**config.mk**
```make
export PLATFORM = ihp-sg13g2
export DESIGN_NAME = credit_bp_tx_flat
export DESIGN_NICKNAME = d
export VERILOG_FILES = /design/src/rtl/credit_bp_tx_pkg.sv /design/src/rtl/noc_if.sv /design/src/rtl/credit_bp_tx_chk.sv /design/src/rtl/credit_counter.sv /design/src/rtl/credit_bp_tx.sv /design/src/flat_wrapper.sv
export SDC_FILE = /design/constraint.sdc
export NUM_CORES = 1
export LEC_CHECK = 0
export BUFFER_PORTS_ARGS = -buffer_cell sg13g2_buf_4
export CAP_MARGIN = 20
export CORE_UTILIZATION = 23
export DETAILED_ROUTE_END_ITERATION = 8
export GPL_ROUTABILITY_DRIVEN = 0
export HOLD_SLACK_MARGIN = 0.08
export SETUP_SLACK_MARGIN = 0.02
export SLEW_MARGIN = 20
export SYNTH_ARGS = -nofsm -noshare
export SYNTH_HDL_FRONTEND = slang
export SYNTH_HIERARCHICAL = 1
export SYNTH_SLANG_ARGS = --single-unit
```
**constraint.sdc**
```tcl
create_clock -name clk -period 2.5 [get_ports clk]
set_input_delay 0.25 -clock clk [delete_from_list [all_inputs] [get_ports clk]]
set_output_delay 0.25 -clock clk [all_outputs]
set_load 0.01 [all_outputs]
```
**src/rtl/credit_bp_tx_pkg.sv**
```systemverilog
// Shared defaults and credit sizing for the credit-based link transmitter.
package credit_bp_tx_pkg;

  localparam int unsigned DEFAULT_VC_W          = 32'd2;
  localparam int unsigned DEFAULT_D_W           = 32'd32;
  localparam int unsigned DEFAULT_X_W           = 32'd4;
  localparam int unsigned DEFAULT_Y_W           = 32'd4;
  localparam int unsigned DEFAULT_VC_FIFO_DEPTH = 32'd32;

  // Bits needed to hold DEPTH-1 credits; never narrower than one bit.
  function automatic int unsigned credit_width(input int unsigned depth);
    if (depth <= 32'd2) begin
      return 32'd1;
    end else begin
      return $clog2(depth);
    end
  endfunction

  localparam int unsigned DEFAULT_CREDIT_W = credit_width(DEFAULT_VC_FIFO_DEPTH);

  typedef logic [DEFAULT_CREDIT_W-1:0] credit_t;

endpackage

```
**src/rtl/noc_if.sv**
```systemverilog
// Point-to-point NoC link: one flit per cycle tagged by a one-hot VC pulse,
// with per-VC credit returns travelling the other way.
interface noc_if #(
  parameter int unsigned VC_W = 32'd2,
  parameter int unsigned D_W  = 32'd32,
  parameter int unsigned A_W  = 32'd8
);

  typedef struct packed {
    logic [A_W-1:0] addr;
  } routeinfo_t;

  typedef struct packed {
    logic [D_W-1:0] data;
  } payload_t;

  typedef struct packed {
    routeinfo_t routeinfo;
    payload_t   payload;
  } packet_t;

  packet_t         packet;
  logic [VC_W-1:0] vc_target;
  logic [VC_W-1:0] vc_credit_gnt;

  modport transmitter (output packet, output vc_target, input vc_credit_gnt);
  modport receiver    (input packet, input vc_target, output vc_credit_gnt);

endinterface

```
**src/rtl/credit_bp_tx_chk.sv**
```systemverilog
// Simulation-only protocol checks for the credit transmitter.
module credit_bp_tx_chk #(
  parameter int unsigned VC_W = 32'd2,
  parameter int unsigned W    = 32'd5,
  parameter int unsigned MAX  = 32'd31
) (
  input logic                    clk,
  input logic                    rst_n,
  input logic [VC_W-1:0]         i_v,
  input logic [VC_W-1:0]         o_b,
  input logic [VC_W-1:0]         vc_target,
  input logic [VC_W-1:0]         vc_credit_gnt,
  input logic [VC_W-1:0][W-1:0]  credit
);

  a_onehot_v: assert property (@(posedge clk) disable iff (!rst_n) $onehot0(i_v))
    else $error("credit_bp_tx: multi-hot i_v %b", i_v);

  a_known: assert property (@(posedge clk) disable iff (!rst_n) !$isunknown({o_b, vc_target}))
    else $error("credit_bp_tx: unknown value on o_b/vc_target");

  for (genvar g = 0; g < VC_W; g++) begin : g_vc_chk
    a_no_overflow: assert property (@(posedge clk) disable iff (!rst_n)
      !(vc_credit_gnt[g] && (credit[g] == W'(MAX))))
      else $error("credit_bp_tx: credit grant on full VC %0d", g);

    a_no_underflow: assert property (@(posedge clk) disable iff (!rst_n)
      ((credit[g] == '0) && !vc_credit_gnt[g]) |=> (credit[g] == '0))
      else $error("credit_bp_tx: credit underflow on VC %0d", g);
  end

endmodule

```
**src/rtl/credit_counter.sv**
```systemverilog
// Per-VC credit counter: decrements on an accepted flit, increments on a
// returned credit, and exposes a registered "empty" flag for backpressure.
module credit_counter #(
  parameter int unsigned MAX = 32'd31,
  parameter int unsigned W   = 32'd5
) (
  input  logic         clk,
  input  logic         rst_n,
  input  logic         i_dec,
  input  logic         i_inc,
  output logic [W-1:0] o_count,
  output logic         o_zero
);

  localparam logic [W-1:0] MAX_C = W'(MAX);
  localparam logic [W-1:0] ONE_C = W'(1'b1);

  logic [W-1:0] count_q;
  logic [W-1:0] count_d;
  logic         zero_q;
  logic         zero_d;

  // Next count: accept and grant together cancel out.
  always_comb begin
    count_d = count_q;
    if (i_dec && !i_inc) begin
      count_d = count_q - ONE_C;
    end else if (i_inc && !i_dec) begin
      count_d = count_q + ONE_C;
    end else begin
      count_d = count_q;
    end
    zero_d = (count_d == '0);
  end

  // Count and empty flag registers; reset fills the counter.
  always_ff @(posedge clk or negedge rst_n) begin
    if (!rst_n) begin
      count_q <= MAX_C;
      zero_q  <= 1'b0;
    end else begin
      count_q <= count_d;
      zero_q  <= zero_d;
    end
  end

  assign o_count = count_q;
  assign o_zero  = zero_q;

endmodule

```
**src/rtl/credit_bp_tx.sv**
```systemverilog
// Transmitter half of the credit-based backpressure link: accepts one flit
// per cycle on a one-hot VC, tracks receiver space per VC, and drives the
// flit onto the link one cycle later.
module credit_bp_tx
  import credit_bp_tx_pkg::*;
#(
  parameter int unsigned VC_W  = DEFAULT_VC_W,
  parameter int unsigned D_W   = DEFAULT_D_W,
  parameter int unsigned X_W   = DEFAULT_X_W,
  parameter int unsigned Y_W   = DEFAULT_Y_W,
  parameter int unsigned A_W   = X_W + Y_W,
  parameter int unsigned DEPTH = DEFAULT_VC_FIFO_DEPTH
) (
  input  logic            clk,
  input  logic            rst_n,
  input  logic [VC_W-1:0] i_v,
  input  logic [X_W-1:0]  i_x,
  input  logic [Y_W-1:0]  i_y,
  input  logic [D_W-1:0]  i_d,
  output logic [VC_W-1:0] o_b,
  noc_if.transmitter      to_rx
);

  localparam int unsigned CREDIT_W = credit_width(DEPTH);

  logic [VC_W-1:0]               acc_s;
  logic [VC_W-1:0]               zero_s;
  logic [VC_W-1:0][CREDIT_W-1:0] credit_s;

  logic [VC_W-1:0] tgt_q;
  logic [VC_W-1:0] tgt_d;
  logic [A_W-1:0]  addr_q;
  logic [A_W-1:0]  addr_d;
  logic [D_W-1:0]  data_q;
  logic [D_W-1:0]  data_d;

  // Backpressure comes only from registered counter state.
  assign o_b = zero_s;

  // Accept the lowest-index offered VC that has credit; others wait.
  always_comb begin
    logic found;
    acc_s = '0;
    found = 1'b0;
    for (int i = 0; i < VC_W; i++) begin
      if (!found && i_v[i] && !zero_s[i]) begin
        acc_s[i] = 1'b1;
        found    = 1'b1;
      end else begin
        acc_s[i] = 1'b0;
      end
    end
  end

  for (genvar g = 0; g < VC_W; g++) begin : g_vc
    credit_counter #(
      .MAX (DEPTH - 32'd1),
      .W   (CREDIT_W)
    ) u_credit (
      .clk     (clk),
      .rst_n   (rst_n),
      .i_dec   (acc_s[g]),
      .i_inc   (to_rx.vc_credit_gnt[g]),
      .o_count (credit_s[g]),
      .o_zero  (zero_s[g])
    );
  end

  // Output stage next state: pulse per accepted flit, hold packet otherwise.
  always_comb begin
    tgt_d  = acc_s;
    addr_d = addr_q;
    data_d = data_q;
    if (|acc_s) begin
      addr_d = {i_x, i_y};
      data_d = i_d;
    end else begin
      addr_d = addr_q;
      data_d = data_q;
    end
  end

  // Output stage registers; reset drops any in-flight pulse.
  always_ff @(posedge clk or negedge rst_n) begin
    if (!rst_n) begin
      tgt_q  <= '0;
      addr_q <= '0;
      data_q <= '0;
    end else begin
      tgt_q  <= tgt_d;
      addr_q <= addr_d;
      data_q <= data_d;
    end
  end

  assign to_rx.vc_target = tgt_q;
  assign to_rx.packet    = {addr_q, data_q};

  credit_bp_tx_chk #(
    .VC_W (VC_W),
    .W    (CREDIT_W),
    .MAX  (DEPTH - 32'd1)
  ) u_chk (
    .clk           (clk),
    .rst_n         (rst_n),
    .i_v           (i_v),
    .o_b           (o_b),
    .vc_target     (tgt_q),
    .vc_credit_gnt (to_rx.vc_credit_gnt),
    .credit        (credit_s)
  );

endmodule
```
**src/flat_wrapper.sv**
```systemverilog
// flat-port wrapper written by rule: the top's interface ports become plain ports
module credit_bp_tx_flat import credit_bp_tx_pkg::*;
#(
  parameter int unsigned VC_W  = DEFAULT_VC_W,
  parameter int unsigned D_W   = DEFAULT_D_W,
  parameter int unsigned X_W   = DEFAULT_X_W,
  parameter int unsigned Y_W   = DEFAULT_Y_W,
  parameter int unsigned A_W   = X_W + Y_W,
  parameter int unsigned DEPTH = DEFAULT_VC_FIFO_DEPTH
)
  (clk, rst_n, i_v, i_x, i_y, i_d, o_b, to_rx_packet, to_rx_vc_target, to_rx_vc_credit_gnt);
  noc_if #(.VC_W(VC_W), .D_W(D_W), .A_W(A_W)) to_rx_i ();
  input  logic clk;
  input  logic rst_n;
  input  logic [VC_W-1:0] i_v;
  input  logic [X_W-1:0] i_x;
  input  logic [Y_W-1:0] i_y;
  input  logic [D_W-1:0] i_d;
  output logic [VC_W-1:0] o_b;
  output wire logic [$bits(to_rx_i.packet)-1:0] to_rx_packet;
  output wire logic [$bits(to_rx_i.vc_target)-1:0] to_rx_vc_target;
  input wire logic [$bits(to_rx_i.vc_credit_gnt)-1:0] to_rx_vc_credit_gnt;
  assign to_rx_packet = to_rx_i.packet;
  assign to_rx_vc_target = to_rx_i.vc_target;
  assign to_rx_i.vc_credit_gnt = to_rx_vc_credit_gnt;
  credit_bp_tx #(.VC_W(VC_W), .D_W(D_W), .X_W(X_W), .Y_W(Y_W), .A_W(A_W), .DEPTH(DEPTH)) u_core (.clk(clk), .rst_n(rst_n), .i_v(i_v), .i_x(i_x), .i_y(i_y), .i_d(i_d), .o_b(o_b), .to_rx(to_rx_i));
endmodule
```
**ihp-sg13g2_excerpts/config.mk**
```make
# Some lines of ihp-sg13g2/config.mk
# A value set with ?= is a default, which the design's own settings replace.
export DONT_USE_CELLS += \
sg13g2_lgcp_1 \
sg13g2_sighold \
sg13g2_slgcp_1 \
sg13g2_dfrbp_2
export IO_PLACER_V ?= Metal2
export IO_PLACER_H ?= Metal3
export CORE_MARGIN ?= 17.5
export PLACE_DENSITY ?= 0.65
export MIN_ROUTING_LAYER    ?= Metal2
export MAX_ROUTING_LAYER    ?= Metal5
```
**ihp-sg13g2_excerpts/tech.lef**
```lef
# Some lines of ihp-sg13g2/lef/sg13g2_tech.lef
LAYER Metal1
  TYPE ROUTING ;
  DIRECTION HORIZONTAL ;
  PITCH 0.42 ;
  WIDTH 0.16 ;
END Metal1
LAYER Metal2
  TYPE ROUTING ;
  DIRECTION VERTICAL ;
  PITCH 0.48 ;
  WIDTH 0.20 ;
END Metal2
LAYER Metal3
  TYPE ROUTING ;
  DIRECTION HORIZONTAL ;
  PITCH 0.42 ;
  WIDTH 0.20 ;
END Metal3
LAYER Metal4
  TYPE ROUTING ;
  DIRECTION VERTICAL ;
  PITCH 0.48 ;
  WIDTH 0.20 ;
END Metal4
LAYER Metal5
  TYPE ROUTING ;
  DIRECTION HORIZONTAL ;
  PITCH 0.42 ;
  WIDTH 0.20 ;
END Metal5
# Some lines of ihp-sg13g2/lef/sg13g2_stdcell.lef
SITE CoreSite
  CLASS CORE ;
  SIZE 0.48 BY 3.78 ;
END CoreSite
```
**ihp-sg13g2_excerpts/setRC.tcl**
```tcl
# Some lines of ihp-sg13g2/setRC.tcl
# kohm/um and pF/um, for estimates until the routed wires are extracted.
set_layer_rc -layer Metal2 -resistance 2.53519E-03 -capacitance 1.69121E-04
set_layer_rc -layer Metal3 -resistance 1.54329E-03 -capacitance 1.82832E-04
set_layer_rc -layer Metal4 -resistance 6.31424E-04 -capacitance 1.66454E-04
set_layer_rc -layer Metal5 -resistance 6.84051E-04 -capacitance 8.57431E-05
set_wire_rc -signal -resistance 2.07259E-03 -capacitance 1.73072E-04
set_wire_rc -clock -resistance 2.48603E-03 -capacitance 1.44812E-04
```
**ihp-sg13g2_excerpts/cells.lib**
```liberty
/* Excerpt of the cell library that the flow read, with its values unchanged. Cells: for some kinds
   of gate, the type with the most instances after synthesis (run 1). Some cells of the worst setup
   path after layout (run 1) are included. Some of that path's arcs have their delay table, in full.
   Other cells, attributes and tables are omitted. */
/* ihp-sg13g2/lib/sg13g2_stdcell_typ_1p20V_25C.lib */
library (sg13g2_stdcell_typ_1p20V_25C) {
  delay_model : table_lookup;
  capacitive_load_unit (1,pf);
  leakage_power_unit : "1pW";
  time_unit : "1ns";
  voltage_unit : "1V";
  nom_temperature : 25;
  nom_voltage : 1.2;
  operating_conditions (sg13g2_stdcell_typ_1p20V_25C) {
    process : 1;
    temperature : 25;
    voltage : 1.2;
  }
  lu_table_template (TIMING_DELAY_7x7ds1) {
    variable_1 : input_net_transition;
    variable_2 : total_output_net_capacitance;
  }
  cell (sg13g2_buf_1) {
    area : 7.2576;
    pin (X) {
      direction : "output";
      function : "A";
      timing () {
        related_pin : "A";
        timing_sense : positive_unate;
        timing_type : combinational;
        cell_rise (TIMING_DELAY_7x7ds1) {
          index_1 ("0.0186, 0.0966, 0.174, 0.3294, 0.6408, 1.263, 2.5074");
          index_2 ("0.001, 0.0234, 0.039, 0.0648, 0.108, 0.18, 0.3");
          values ( \
            "0.0497009, 0.115315, 0.158891, 0.230819, 0.350969, 0.551218, 0.884669", \
            "0.0829743, 0.149228, 0.192875, 0.26469, 0.385024, 0.585176, 0.91895", \
            "0.103788, 0.170779, 0.214343, 0.286279, 0.406452, 0.606907, 0.940268", \
            "0.132908, 0.202704, 0.246186, 0.317797, 0.437829, 0.63809, 0.971759", \
            "0.172056, 0.249008, 0.292117, 0.363637, 0.483223, 0.683356, 1.01661", \
            "0.224761, 0.315172, 0.358203, 0.429152, 0.5489, 0.747993, 1.08054", \
            "0.295565, 0.406667, 0.45348, 0.525325, 0.64542, 0.845755, 1.1786" \
          );
        }
      }
    }
    pin (A) {
      direction : "input";
      capacitance : 0.00226339;
      rise_capacitance : 0.00229273;
      fall_capacitance : 0.00223405;
    }
  }
  cell (sg13g2_dfrbpq_1) {
    area : 48.9888;
    cell_leakage_power : 510.516;
    pin (Q) {
      direction : "output";
      function : "IQ";
      timing () {
        related_pin : "CLK";
        timing_sense : non_unate;
        timing_type : rising_edge;
        cell_fall (TIMING_DELAY_7x7ds1) {
          index_1 ("0.0186, 0.0966, 0.174, 0.3294, 0.6408, 1.263, 2.5074");
          index_2 ("0.001, 0.0234, 0.039, 0.0648, 0.108, 0.18, 0.3");
          values ( \
            "0.154285, 0.209118, 0.243731, 0.300859, 0.396453, 0.555453, 0.820278", \
            "0.191894, 0.246853, 0.281603, 0.338701, 0.434144, 0.593605, 0.857955", \
            "0.217177, 0.272107, 0.306819, 0.363899, 0.459339, 0.618299, 0.883161", \
            "0.253708, 0.308658, 0.343414, 0.400468, 0.495945, 0.654813, 0.919667", \
            "0.304544, 0.359502, 0.394272, 0.451322, 0.546755, 0.705678, 0.97054", \
            "0.373717, 0.428682, 0.463415, 0.520528, 0.615938, 0.774976, 1.03977", \
            "0.460282, 0.51517, 0.549932, 0.607023, 0.702482, 0.861511, 1.12629" \
          );
        }
      }
    }
    pin (CLK) {
      direction : "input";
      capacitance : 0.00276968;
      rise_capacitance : 0.00296935;
      fall_capacitance : 0.00253673;
    }
    pin (D) {
      direction : "input";
      capacitance : 0.00141962;
      rise_capacitance : 0.00140953;
      fall_capacitance : 0.00142972;
    }
    pin (RESET_B) {
      direction : "input";
      capacitance : 0.00508666;
      rise_capacitance : 0.00509659;
      fall_capacitance : 0.00507838;
    }
    ff (IQ,IQN) {
      clear : "RESET_B'";
      clocked_on : "CLK";
      next_state : "D";
    }
  }
  cell (sg13g2_inv_1) {
    area : 5.4432;
    cell_leakage_power : 63.0032;
    pin (Y) {
      direction : "output";
      function : "!(A)";
    }
    pin (A) {
      direction : "input";
      capacitance : 0.00286745;
      rise_capacitance : 0.0029192;
      fall_capacitance : 0.00281571;
    }
  }
  cell (sg13g2_mux2_1) {
    area : 18.144;
    cell_leakage_power : 246.339;
    pin (X) {
      direction : "output";
      function : "(!S*A0)+(S*A1)";
    }
    pin (A0) {
      direction : "input";
      capacitance : 0.00278055;
      rise_capacitance : 0.00282301;
      fall_capacitance : 0.00273808;
    }
    pin (A1) {
      direction : "input";
      capacitance : 0.00288461;
      rise_capacitance : 0.0029269;
      fall_capacitance : 0.00284232;
    }
    pin (S) {
      direction : "input";
      capacitance : 0.00505031;
      rise_capacitance : 0.00509659;
      fall_capacitance : 0.00500403;
    }
  }
  cell (sg13g2_nor2_1) {
    area : 7.2576;
    cell_leakage_power : 82.9235;
    pin (Y) {
      direction : "output";
      function : "!(A+B)";
    }
    pin (A) {
      direction : "input";
      capacitance : 0.00304068;
      rise_capacitance : 0.00301218;
      fall_capacitance : 0.00306918;
    }
    pin (B) {
      direction : "input";
      capacitance : 0.00291906;
      rise_capacitance : 0.00299277;
      fall_capacitance : 0.00284534;
    }
  }
  cell (sg13g2_xnor2_1) {
    area : 14.5152;
    cell_leakage_power : 194.767;
    pin (Y) {
      direction : "output";
      function : "!(A^B)";
    }
    pin (A) {
      direction : "input";
      capacitance : 0.00562179;
      rise_capacitance : 0.00565498;
      fall_capacitance : 0.0055886;
    }
    pin (B) {
      direction : "input";
      capacitance : 0.00508831;
      rise_capacitance : 0.00510961;
      fall_capacitance : 0.00506701;
    }
  }
}
```
Yosys cells after proc, flatten, opt, wreduce, memory -nomap -nowiden:

Cells that the tools add are included.

* output and inout port bits: 44
* register bits: 54
* word-level logic and storage cells: 33

* muxes and demuxes: 6
* $add $sub $neg: 4
* reductions and logical operators: 16

Operators with widths (number)
* 2-to-1 mux 5 bit: 4
* adder 5 x 1 -> 5 bit, second input constant: 2
* logical NOT 5 bit: 2
* subtractor 5 x 1 -> 5 bit, second input constant: 2
* logical AND 1 bit: 7
* logical NOT 1 bit: 6
* 2-to-1 mux 1 bit: 2
* OR reduction 2 bit: 1

Longest topological paths before layout:

Gate-level depths: netlist (run 1).

* depth in word-level cells: 12
* mapped depth: 5
* mapped depth without buffers: 5

Cells and area by module:

Netlist (run 1), hierarchy kept.

By module, submodules not included
* credit_bp_tx: area an instance 3037.3 µm², cells each 91, times used 1
* credit_counter: area an instance 575.1 µm², cells each 32, times used 2

Worst setup path after synthesis (run 1):

OpenSTA, ideal clock, no wires.

* path kind: in2reg
* start: in i_v[0]
* end: reg u_core.g_vc[1].u_credit.count_q[4]
* setup slack: 1.394 ns
* buffers on the path: 0
* stages on the path: 5
* arrival: 0.983 ns
* library setup time: 0.123 ns
* data required time: 2.377 ns
* path through: nor2b_2 -> nor2_1 -> nor4_2 -> a22oi_1 -> xnor2_1

* word-level cells in the longest chain between the ends: 10
* elaborated cells on any way between the ends: 11
* those cells by class: mux: 4; reduce/logical: 7

RTL lines
* from (decl): line flat_wrapper.sv:15 `input logic [VC_W-1:0] i_v;`
* logical AND 1 bit *: line credit_bp_tx.sv:46 `if (!found && i_v[i] && !zero_s[i]) begin`
* 2-to-1 mux 1 bit *: line credit_bp_tx.sv:46
* logical NOT 1 bit *: line credit_bp_tx.sv:46
* logical AND 1 bit * (2 in a row): line credit_bp_tx.sv:46
* 2-to-1 mux 1 bit *: line credit_bp_tx.sv:46
* named net u_core.acc_s[1]: line credit_bp_tx.sv:26 `logic [VC_W-1:0] acc_s;`
* logical NOT 1 bit: line credit_counter.sv:28 `end else if (i_inc && !i_dec) begin`
* logical AND 1 bit: line credit_counter.sv:28
* 2-to-1 mux 5 bit: line credit_counter.sv:28
* 2-to-1 mux 5 bit *: line credit_counter.sv:26 `if (i_dec && !i_inc) begin`
* to (signal assigned): line credit_counter.sv:42 `count_q <= count_d;`
* to (decl): line credit_counter.sv:18 `logic [W-1:0] count_q;`

Mark *: on every way through the listed nets, which the timed path passes. The rest lies on a longest branch.
A chain may end at the register's enable or synchronous reset.

Worst setup path in the final report (run 1):

* start: reg u_core.g_vc[0].u_credit.zero_q
* end: reg u_core.data_q[18]

* word-level cells in the longest chain between the ends: 8

RTL lines
* from (decl): line credit_counter.sv:20 `logic zero_q;`
* from (signal assigned): line credit_counter.sv:43 `zero_q <= zero_d;`
* logical NOT 1 bit *: line credit_bp_tx.sv:46
* logical AND 1 bit *: line credit_bp_tx.sv:46
* 2-to-1 mux 1 bit *: line credit_bp_tx.sv:46
* named net u_core.acc_s[0]: line credit_bp_tx.sv:26
* logical NOT 1 bit: line credit_bp_tx.sv:46
* logical AND 1 bit (2 in a row): line credit_bp_tx.sv:46
* 2-to-1 mux 1 bit: line credit_bp_tx.sv:46
* OR reduction 2 bit *: line credit_bp_tx.sv:74 `if (|acc_s) begin`
* to (signal assigned): line credit_bp_tx.sv:92 `data_q <= data_d;`
* to (decl): line credit_bp_tx.sv:34 `logic [D_W-1:0] data_q;`

Marked as above.

Use of the excerpt's cells after synthesis (run 1):

Instances and area
* dfrbpq_1: number 54, area 2645.4 µm²
* mux2_1: number 42, area 762.0 µm²
* xnor2_1: number 12, area 174.2 µm²
* inv_1: number 10, area 54.4 µm²
* nor2_1: number 5, area 36.3 µm²
* types not in the excerpt (12): number 32, area 515.2 µm²
* all cells: number 155, area 4187.6 µm²

Slew, load and delay along the final worst setup path (run 1):

Extracted parasitics: loads include the wires, and delays are computed at the effective capacitance, not at the whole load.

* path kind: reg2reg
* clock arrival at the launching flip-flop: 0.2309 ns

Arc by arc
* dfrbpq_1: pins CLK->Q, transitions rise->fall, input wire delay 0.0000 ns, input slew 0.0494 ns, fanout 2, load 0.0129 pF, cell delay 0.1983 ns
* nor2b_2: pins A->Y, transitions fall->rise, input wire delay 0.0001 ns, input slew 0.0479 ns, fanout 3, load 0.0101 pF, cell delay 0.0667 ns
* nand2b_2: pins A_N->Y, transitions rise->rise, input wire delay 0.0001 ns, input slew 0.0619 ns, fanout 6, load 0.0363 pF, cell delay 0.1420 ns
* buf_1: pins A->X, transitions rise->rise, input wire delay 0.0006 ns, input slew 0.0879 ns, fanout 6, load 0.0334 pF, cell delay 0.1732 ns
* buf_1: pins A->X, transitions rise->rise, input wire delay 0.0005 ns, input slew 0.1419 ns, fanout 8, load 0.0527 pF, cell delay 0.2428 ns
* mux2_1: pins S->X, transitions rise->fall, input wire delay 0.0007 ns, input slew 0.2192 ns, fanout 1, load 0.0044 pF, cell delay 0.2120 ns

* arrival: 1.2678 ns
* data required time: 2.6164 ns
* setup slack: 1.3486 ns

==> results of run 1 <==
## worst register-to-register path: cells and delay by family, from the launching register on
| kind | cells | stage delay (ps) |
|---|---|---|
| buffers and inverters | 2 | 410 |
| muxes | 1 | 210 |
| DFF | 1 | 200 |
| and+or+nand+nor | 2 | 210 |
## registers in the layout, summed over array words and instances (netlist names)
signal and count:
u_core/g_vc.u_credit/o_count 10, u_core/to_rx.vc_target 2, u_core/data_q 32, u_core/addr_q 8, u_core/g_vc.u_credit/o_zero 2
## final cells by class
cell class                      instances  area [sq um]  share of cell area (%)
Sequential cell                        54          2650                    48.1
Timing Repair Buffer                  103          1400                    25.4
Inverter                                6          32.7                   0.594
Clock buffer                            9           131                    2.38
Multi-Input combinational cell         86          1280                    23.3
Clock inverter                          2          10.9                   0.198
## layer usage
layer | vias up | share of wire [%] | GRT usage [%]
Metal1 | 781 | - | -
Metal2 | 623 | 61 | 10.6
Metal3 | 2 | 39 | 5.52
Metal4 | 0 | 0.14 | 0
Metal5 | - | 0 | 0
## placed cells by master, fill, tap and decap left out, types with 4 or more instances in the layout
cell and count:
buf_4 98, dfrbpq_1 54, mux2_1 42, buf_1 13
xnor2_1 12, inv_1 8, nor2_1 5, nand2b_2 4
nand2_1 4, o21ai_1 4
## final timing paths
path                                                                    from                                      endpoint
worst max-delay path                u_core/g_vc[0].u_credit/o_zero$_DFF_PN0_                 u_core/data_q[18]$_DFFE_PN0P_
worst min-delay path                                                 i_d[12]                 u_core/data_q[12]$_DFFE_PN0P_
worst max register to register      u_core/g_vc[0].u_credit/o_zero$_DFF_PN0_                 u_core/data_q[18]$_DFFE_PN0P_
worst min register to register  u_core/g_vc[1].u_credit/o_count[3]$_DFF_PN1_  u_core/g_vc[1].u_credit/o_count[3]$_DFF_PN1_
max in group asynchronous                                              rst_n                  u_core/addr_q[5]$_DFFE_PN0P_
min in group asynchronous                                              rst_n                 u_core/data_q[10]$_DFFE_PN0P_
## power by group
group | internal [mW] | switching (mW)
sequential | 1.37 | 0.0778
combinational | 0.267 | 0.157
clock | 0.135 | 0.181
total | 1.77 | 0.416
==> summary.log, run 1 <==
INFO  placement      place_worst_setup_slack=1160ps
INFO  floorplanning  die_area=28800squm
INFO  critical_path  dominant_delay_contributor_by_cell_family_on_the_critical_path=buffers and inverters
INFO  worst_hold_path worst_hold_path_type=primary input to flop
INFO  floorplanning  tap-cell-count=0
INFO  route          routed-via-count=1406
INFO  yosys          synthCells=151
INFO  critical_path  timing.critical_path.to_type=flop
INFO  finish         fin_cells=260
INFO  floorplanning  pin_count=90
INFO  grt            grt_util_all_layers=3.89%
INFO  route          drt_pass1_iterations=3
INFO  finish         post_route_cells_drive_above_1_share=41.5%
INFO  critical_path  cp-start-kind=flop
INFO  power          power.density_cell_area=398nW/um^2
INFO  grt            grt_antenna_before_repair=0
INFO  cts            htree_levels=3
INFO  route          post-route-drc-count=0
INFO  job            max_cap_viol_count=0
INFO  sta            clock-skew-final=3.94ps
INFO  sta            fin_crit_sh=46.1%
INFO  floorplanning  floorplan.initialDensity=23.5%
INFO  placement      placedCellCount=249
INFO  yosys          synth.net_count=197
INFO  placement      portBuffers=89
INFO  cts            cts.root.buffer_cell=buf_4
INFO  grt            global_route.overflow_total=0
INFO  cts            cts-buffers-inserted=9
INFO  critical_path  critical_path_peak_fanout=8
INFO  finish         fillCellCount=1149
INFO  cts            ctsResizeCount=0
INFO  route          wirelength_metal2=4850microns
INFO  critical_path  crit_arrival=1270ps
INFO  cts            cts_hold_buffers=0
INFO  grt            grt_start_max_net_pins=9
INFO  finish         fin_util=31.0%
INFO  cts            clock_latency_on_the_worst_skew_pair=230ps
INFO  critical_path  worst-path-stages=5
INFO  power          static-leakage-power=805nW
INFO  cts            cts_num_sinks=54
INFO  sta            slew_viol_final=0
INFO  route          drt-wirelength-per-cell=30.6microns
INFO  finish         flow.area_growth_from_synthesis=32.0%
INFO  placement      hpwl=6560microns
INFO  cts            tritoncts=built
INFO  critical_path  worst_ep_required_time=2620ps
INFO  critical_path  criticalPathCategory=flop to flop
INFO  placement      post_dp_cell_area=5360squm
INFO  route          vias_per_cell=5.41
INFO  finish         final_nets=306
INFO  critical_path  crit_path_frequent_cell=buf_1
INFO  outcome        status=complete, no violations
INFO  cts            postCtsSetupBuffers=0
INFO  finish         final_design_area_no_fill=5500squm
INFO  grt            grt_pass1_vias=1594
INFO  floorplanning  die_width=170microns
INFO  sta            whs=199ps
INFO  cts            worst_setup_hold_path_clk_slew=50ps
INFO  critical_path  worst-path-buf-inv=2
INFO  sta            setup_violations=0
INFO  critical_path  timing.reg2reg.worst_path_depth=5
INFO  yosys          post_synth_instance_area=4170squm
INFO  critical_path  timing.critical_path.cells=nor2b_2 > nand2b_2 > buf_1 > buf_1 > mux2_1
INFO  floorplanning  fp.coreArea=17700squm
INFO  sta            drv_fanout=0
INFO  sta            setup-tns-final=0ps
INFO  sta            maxSlewHeadroom=86.3%
INFO  critical_path  crit_path_max_incr_delay=240ps
INFO  route          dr_wl_metal3=3090microns
INFO  critical_path  critPathSlowestCell=buf_1
INFO  critical_path  rrSetupSlack=1350ps
INFO  sta            fin_crit=1150ps
INFO  cts            largest_buffer_count_on_any_clock_path=2
INFO  yosys          syn_avg_cell_area=27.6squm
INFO  sta            worst-slew-pin-transition=343ps
INFO  route          first_iter_violations=29
INFO  sta            max_freq=868MHz
INFO  sta            final-hold-violation-count=0
INFO  yosys          synthesis.yosys.warnings=6
INFO  route          wirelength=7950microns
INFO  power          peakVddDrop=3.24mV
INFO  sta            grt_setup_unrepaired=no
INFO  floorplanning  chipHeight=170microns
INFO  route          metal4WireLength=11microns
INFO  worst_hold_path worst_hold_path.num_cells=2
INFO  floorplanning  rows=35
INFO  sta            worst_slack=1350ps
INFO  power          power.total=2.19mW
INFO  finish         antenna_cells_inserted=0
INFO  route          post_route_antenna_net_violation_count=0
INFO  grt            grt_first_pass_wirelength=12000microns
Note: power is estimated with default switching activity, not from simulation.
==> inputs of run 2 (changes only) <==
clock period = 1 ns   (was 2.5 ns; I/O delays follow)
==> summary.log, run 2 (same netlist as run 1, synthesis figures left out) <==
INFO  outcome        status=complete, no violations
INFO  placement      post_dp_cell_area=5530squm [+3.3%]
INFO  sta            worst-slew-pin-transition=191ps [-153 ps]
INFO  grt            grt_first_pass_wirelength=13300microns [+11%]
INFO  finish         antenna_cells_inserted=0 [unchanged]
INFO  finish         total_area_of_multi_input_combinational_cells=1290squm [+0.71%]
INFO  sta            whs=121ps [-78.9 ps]
INFO  cts            worst_setup_hold_path_clk_slew=50ps [about the same]
INFO  cts            cts.root.buffer_cell=buf_4
INFO  route          vias_per_cell=5.22 [-3.4%]
INFO  finish         fin_util=36.0% [+5.0 points]
INFO  route          post_route_antenna_net_violation_count=0 [unchanged]
INFO  finish         seqCellArea=2650squm [unchanged]
INFO  worst_hold_path worst_hold_path.num_cells=3 [+1]
INFO  sta            fin_crit=944ps [-208 ps]
INFO  sta            fin_crit_sh=94.4% [+48 points]
INFO  floorplanning  die_width=170microns [unchanged]
INFO  finish         most_common_cell_after_layout_fill_and_taps_aside=buf_4
INFO  floorplanning  fp.coreArea=17700squm [unchanged]
INFO  grt            grt_pass1_vias=1806 [+13%]
INFO  sta            setup_violations=0 [unchanged]
INFO  grt            grt_antenna_before_repair=0 [unchanged]
INFO  critical_path  timing.reg2reg.worst_path_depth=5 [unchanged]
INFO  floorplanning  pin_count=90 [unchanged]
INFO  sta            clock-skew-final=6.40ps [+2.45 ps]
INFO  finish         most-common-layout-cells=buf_4, dfrbpq_1, mux2_1, dlygate4sd3_1, buf_1
INFO  placement      place_worst_setup_slack=47.9ps [-1110 ps]
INFO  sta            setup-tns-final=0ps [unchanged]
INFO  finish         flow.area_growth_from_synthesis=53.2%
INFO  power          power.density_cell_area=892nW/um^2 [+120%]
INFO  floorplanning  die_area=28800squm [unchanged]
INFO  cts            htree_levels=3 [unchanged]
INFO  finish         fin_cells=312 [+20%]
INFO  finish         post_route_cells_drive_above_1_share=38.8% [-2.8 points]
INFO  floorplanning  tap-cell-count=0 [unchanged]
INFO  route          post-route-drc-count=0 [unchanged]
INFO  critical_path  timing.critical_path.to_type=flop
INFO  floorplanning  chipHeight=170microns [unchanged]
INFO  power          power.total=5.69mW [+160%]
INFO  power          static-leakage-power=773nW [-4.0%]
INFO  critical_path  criticalPathCategory=flop to flop
INFO  sta            worst_slack=56.4ps [-1290 ps]
INFO  power          peakVddDrop=10.5mV [+220%]
INFO  cts            largest_buffer_count_on_any_clock_path=2 [unchanged]
INFO  grt            grt_util_all_layers=4.28% [+0.38 points]
INFO  floorplanning  floorplan.initialDensity=23.5% [unchanged]
INFO  cts            clock_latency_on_the_worst_skew_pair=240ps [about the same]
INFO  finish         final_design_area_no_fill=6380squm [+16%]
INFO  grt            grt_start_max_net_pins=9 [unchanged]
INFO  finish         largest_register_by_flop_count=u_core/data_q
INFO  critical_path  dominant_delay_contributor_by_cell_family_on_the_critical_path=simple AND/OR/NAND/NOR gates
INFO  finish         fillCellCount=1067 [-7.1%]
INFO  route          drt_pass1_iterations=4 [+1]
INFO  critical_path  critPathSlowestCell=and3_2
INFO  route          drt-wirelength-per-cell=28.4microns [-7.2%]
INFO  sta            slew_viol_final=0 [unchanged]
INFO  critical_path  crit_path_max_incr_delay=200ps [-40 ps]
INFO  cts            tritoncts=built
INFO  sta            max_freq=1060MHz [+22%]
INFO  sta            maxSlewHeadroom=92.4% [+6.1 points]
INFO  worst_hold_path worst_hold_path_type=primary input to flop
INFO  route          routed-via-count=1629 [+16%]
INFO  finish         max_ffs_per_register=32 [unchanged]
INFO  cts            cts-buffers-inserted=9 [unchanged]
INFO  cts            cts_num_sinks=54 [unchanged]
INFO  critical_path  worst-path-buf-inv=0 [-2]
INFO  placement      portBuffers=89 [unchanged]
INFO  critical_path  timing.critical_path.cells=nand2b_2 > nor2_2 > and3_2 > a22oi_1 > xnor2_1
INFO  sta            grt_setup_unrepaired=yes
INFO  grt            global_route.overflow_total=0 [unchanged]
INFO  floorplanning  rows=35 [unchanged]
INFO  critical_path  crit_arrival=1070ps [-200 ps]
INFO  critical_path  cp-start-kind=flop
INFO  finish         final_nets=358 [+17%]
INFO  critical_path  worst-path-stages=5 [unchanged]
INFO  route          first_iter_violations=60 [+110%]
INFO  job            max_cap_viol_count=0 [unchanged]
INFO  sta            drv_fanout=0 [unchanged]
INFO  placement      hpwl=6490microns [-1.1%]
INFO  sta            final-hold-violation-count=0 [unchanged]
INFO  critical_path  critical_path_peak_fanout=6 [-2]
INFO  critical_path  worst_ep_required_time=1120ps [-1500 ps]
INFO  route          wirelength=8860microns [+11%]
INFO  placement      placedCellCount=257 [+3.2%]
## run 2: repair_timing
| action | in CTS | in global routing |
|---|---|---|
| resized for setup | 0 | 4 |
| endpoints found under the hold margin | 41 | 1 |
| hold buffers | 41 | 1 |
| setup buffers | 0 | 2 |
| endpoints found under the setup margin | 0 | 15 |
## run 2: power breakdown
group	internal (mW)	switching, mW	total [mW]
combinational	0.818	0.436	1.25
sequential	3.43	0.206	3.63
clock	0.338	0.464	0.803
total	4.58	1.10	5.69
## run 2: final timing paths
| kind | startpoint | to | slack, ps |
|---|---|---|---|
| max in group asynchronous | rst_n | u_core/addr_q[6]$_DFFE_PN0P_ | 160 |
| setup reg to reg | u_core/g_vc[1].u_credit/o_zero$_DFF_PN0_ | u_core/g_vc[1].u_credit/o_count[4]$_DFF_PN1_ | 60 |
| hold / removal | to_rx_vc_credit_gnt[1] | u_core/g_vc[1].u_credit/o_count[0]$_DFF_PN1_ | 120 |
| setup / recovery | u_core/g_vc[1].u_credit/o_zero$_DFF_PN0_ | u_core/g_vc[1].u_credit/o_count[4]$_DFF_PN1_ | 60 |
| min in group asynchronous | rst_n | u_core/to_rx.vc_target[1]$_DFF_PN0_ | 470 |
| hold reg to reg | u_core/g_vc[1].u_credit/o_count[3]$_DFF_PN1_ | u_core/g_vc[1].u_credit/o_count[3]$_DFF_PN1_ | 290 |
## run 2: layer usage
layer / vias to the layer above / global-route usage, % / routed length (microns)
Metal5: - / 0 / 0
Metal4: 0 / 0 / 39
Metal3: 11 / 5.63 / 3180
Metal2: 729 / 12.3 / 5630
Metal1: 889 / - / -
## run 2: cell type report
cell class                 count  share of cell area, %
clock buffer                   9                   2.05
sequential                    54                   41.5
inverter                       6                  0.512
timing repair buffer         155                   35.6
clock inverter                 2                  0.171
multi-input combinational     86                   20.2
## run 2: tightest hold or removal path, delay by kind of cell
kind	cells	cell delay, ps
buffers and inverters	1	70
XOR/XNOR	2	150
==> inputs of run 3 (changes only) <==
CORE_UTILIZATION = 45   (was 23)
PLACE_DENSITY = 0.77   (was not set)
==> summary.log, run 3 (same netlist as run 1, synthesis figures left out) <==
INFO  outcome        status=complete, no violations
INFO  sta            whs=124ps [+3.68 ps]
INFO  grt            grt_start_max_net_pins=9 [unchanged]
INFO  route          drt_pass1_iterations=4 [unchanged]
INFO  critical_path  critPathSlowestCell=dfrbpq_1
INFO  critical_path  dominant_delay_contributor_by_cell_family_on_the_critical_path=simple AND/OR/NAND/NOR gates
INFO  job            max_cap_viol_count=0 [unchanged]
INFO  critical_path  worst-path-buf-inv=0 [unchanged]
INFO  critical_path  worst_ep_required_time=1120ps [about the same]
INFO  floorplanning  tap-cell-count=0 [unchanged]
INFO  floorplanning  rows=25 [-29%]
INFO  floorplanning  fp.coreArea=9030squm [-49%]
INFO  finish         antenna_cells_inserted=0 [unchanged]
INFO  route          metal4WireLength=69microns [+77%]
INFO  sta            drv_fanout=0 [unchanged]
INFO  worst_hold_path worst_hold_path_type=primary input to flop
INFO  finish         fin_util=69.0% [+33 points]
INFO  cts            htree_levels=3 [unchanged]
INFO  floorplanning  floorplan.initialDensity=46.2% [+23 points]
INFO  sta            max_freq=1080MHz [+2.4%]
INFO  sta            final-hold-violation-count=0 [unchanged]
INFO  sta            grt_setup_unrepaired=yes
INFO  cts            cts.root.buffer_cell=buf_4
INFO  grt            grt_first_pass_wirelength=13700microns [+3.0%]
INFO  floorplanning  die_area=17200squm [-40%]
INFO  route          routed-via-count=1637 [+0.49%]
INFO  finish         final_nets=351 [-2.0%]
INFO  finish         final_design_area_no_fill=6230squm [-2.4%]
INFO  power          peakVddDrop=7.50mV [-28%]
INFO  route          post_route_antenna_net_violation_count=0 [unchanged]
INFO  floorplanning  die_width=131microns [-23%]
INFO  route          post-route-drc-count=0 [unchanged]
INFO  power          static-leakage-power=242nW [-69%]
INFO  placement      post_dp_cell_area=5410squm [-2.2%]
INFO  cts            largest_buffer_count_on_any_clock_path=2 [unchanged]
INFO  grt            grt_antenna_before_repair=0 [unchanged]
INFO  placement      hpwl=6300microns [-2.9%]
INFO  placement      portBuffers=89 [unchanged]
INFO  critical_path  timing.critical_path.cells=nand2b_2 > nor2_2 > and3_1 > a22oi_1 > xnor2_1
INFO  floorplanning  chipHeight=131microns [-23%]
INFO  cts            cts-buffers-inserted=9 [unchanged]
INFO  sta            setup_violations=0 [unchanged]
INFO  cts            cts_num_sinks=54 [unchanged]
INFO  critical_path  critical_path_peak_fanout=6 [unchanged]
INFO  finish         max_ffs_per_register=32 [unchanged]
INFO  cts            clock_latency_on_the_worst_skew_pair=230ps [about the same]
INFO  grt            grt_pass1_vias=1782 [-1.3%]
INFO  power          power.density_cell_area=902nW/um^2 [+1.2%]
INFO  route          wirelength_metal2=5540microns [-1.7%]
INFO  finish         largest_register_by_flop_count=u_core/data_q
INFO  sta            maxSlewHeadroom=90.9% [-1.5 points]
INFO  sta            slew_viol_final=0 [unchanged]
INFO  route          vias_per_cell=5.37 [+2.8%]
INFO  finish         flow.area_growth_from_synthesis=49.4%
INFO  critical_path  timing.critical_path.to_type=flop
INFO  critical_path  cp-start-kind=flop
INFO  finish         most-common-layout-cells=buf_4, dfrbpq_1, mux2_1, dlygate4sd3_1, xnor2_1
INFO  finish         most_common_cell_after_layout_fill_and_taps_aside=buf_4
INFO  route          wirelength=9040microns [+2.1%]
INFO  grt            global_route.overflow_total=0 [unchanged]
INFO  finish         post_route_cells_drive_above_1_share=37.4% [-1.4 points]
INFO  sta            fin_crit_sh=92.2% [-2.2 points]
INFO  critical_path  criticalPathCategory=flop to flop
INFO  route          dr_wl_metal3=3430microns [+7.8%]
INFO  critical_path  crit_path_max_incr_delay=180ps [-20 ps]
INFO  sta            worst_slack=78.1ps [+21.7 ps]
INFO  cts            worst_setup_hold_path_clk_slew=50ps [about the same]
INFO  placement      place_worst_setup_slack=59.0ps [+11.1 ps]
INFO  route          drt-wirelength-per-cell=29.6microns [+4.4%]
INFO  floorplanning  pin_count=90 [unchanged]
INFO  sta            setup-tns-final=0ps [unchanged]
INFO  grt            grt_util_all_layers=7.42% [+3.1 points]
INFO  route          maxUsedRoutingLayer=Metal4
INFO  critical_path  crit_arrival=1040ps [-30 ps]
INFO  sta            worst-slew-pin-transition=227ps [+36.8 ps]
INFO  cts            tritoncts=built
INFO  sta            clock-skew-final=2.79ps [-3.61 ps]
INFO  route          first_iter_violations=88 [+47%]
INFO  sta            fin_crit=922ps [-21.7 ps]
-- run 3: path summary, 6_finish.rpt --
check / slack (ps) / from / to / depth (start not counted)
worst max register to register: 80 / u_core/g_vc[1].u_credit/o_zero$_DFF_PN0_ / u_core/g_vc[1].u_credit/o_count[4]$_DFF_PN1_ / 5
min in group asynchronous: 470 / rst_n / u_core/addr_q[1]$_DFFE_PN0P_ / 2
worst max-delay path: 80 / u_core/g_vc[1].u_credit/o_zero$_DFF_PN0_ / u_core/g_vc[1].u_credit/o_count[4]$_DFF_PN1_ / 5
worst min register to register: 290 / u_core/g_vc[1].u_credit/o_count[3]$_DFF_PN1_ / u_core/g_vc[1].u_credit/o_count[3]$_DFF_PN1_ / 1
worst min-delay path: 120 / to_rx_vc_credit_gnt[1] / u_core/g_vc[1].u_credit/o_count[0]$_DFF_PN1_ / 3
max in group asynchronous: 200 / rst_n / u_core/addr_q[2]$_DFFE_PN0P_ / 4
-- run 3: cell type report --
class | instances | area (sq um)
timing repair buffer | 148 | 2120
inverter | 6 | 32.7
sequential | 54 | 2650
clock buffer | 9 | 131
multi-input combinational | 86 | 1290
clock inverter | 2 | 10.9
fill | 383 | 2800
-- run 3: report_power, final --
| part | internal (mW) | switching (mW) | total, mW |
|---|---|---|---|
| Clock | 0.338 | 0.443 | 0.781 |
| Combinational | 0.765 | 0.431 | 1.20 |
| Sequential | 3.43 | 0.212 | 3.64 |
| Total | 4.53 | 1.09 | 5.62 |
-- run 3: what timing repair did --
action,CTS,global route
gates resized for setup,0,1
hold buffers,42,0
endpoints found under the hold margin,44,0
setup buffers,0,1
endpoints found under the setup margin,0,4
-- run 3: per-stage QoR --
step	power, mW	cells
floorplan	4.29	151
global placement	4.73	252
detailed placement	4.76	252
CTS	5.63	305
global route	5.85	305
finish	5.62	305
-- run 3: routing by layer --
metal   vias up  global-route usage [%]
Metal4        0                       0
Metal2      758                    21.4
Metal1      871                       -
Metal5        -                       0
Metal3        8                    9.85
-- run 3: worst reg2reg max path: stages (launching register included) --
cell,delay (ps)
dfrbpq_1,180
nand2b_2,110
nor2_2,140
and3_1,180
a22oi_1,90
xnor2_1,110
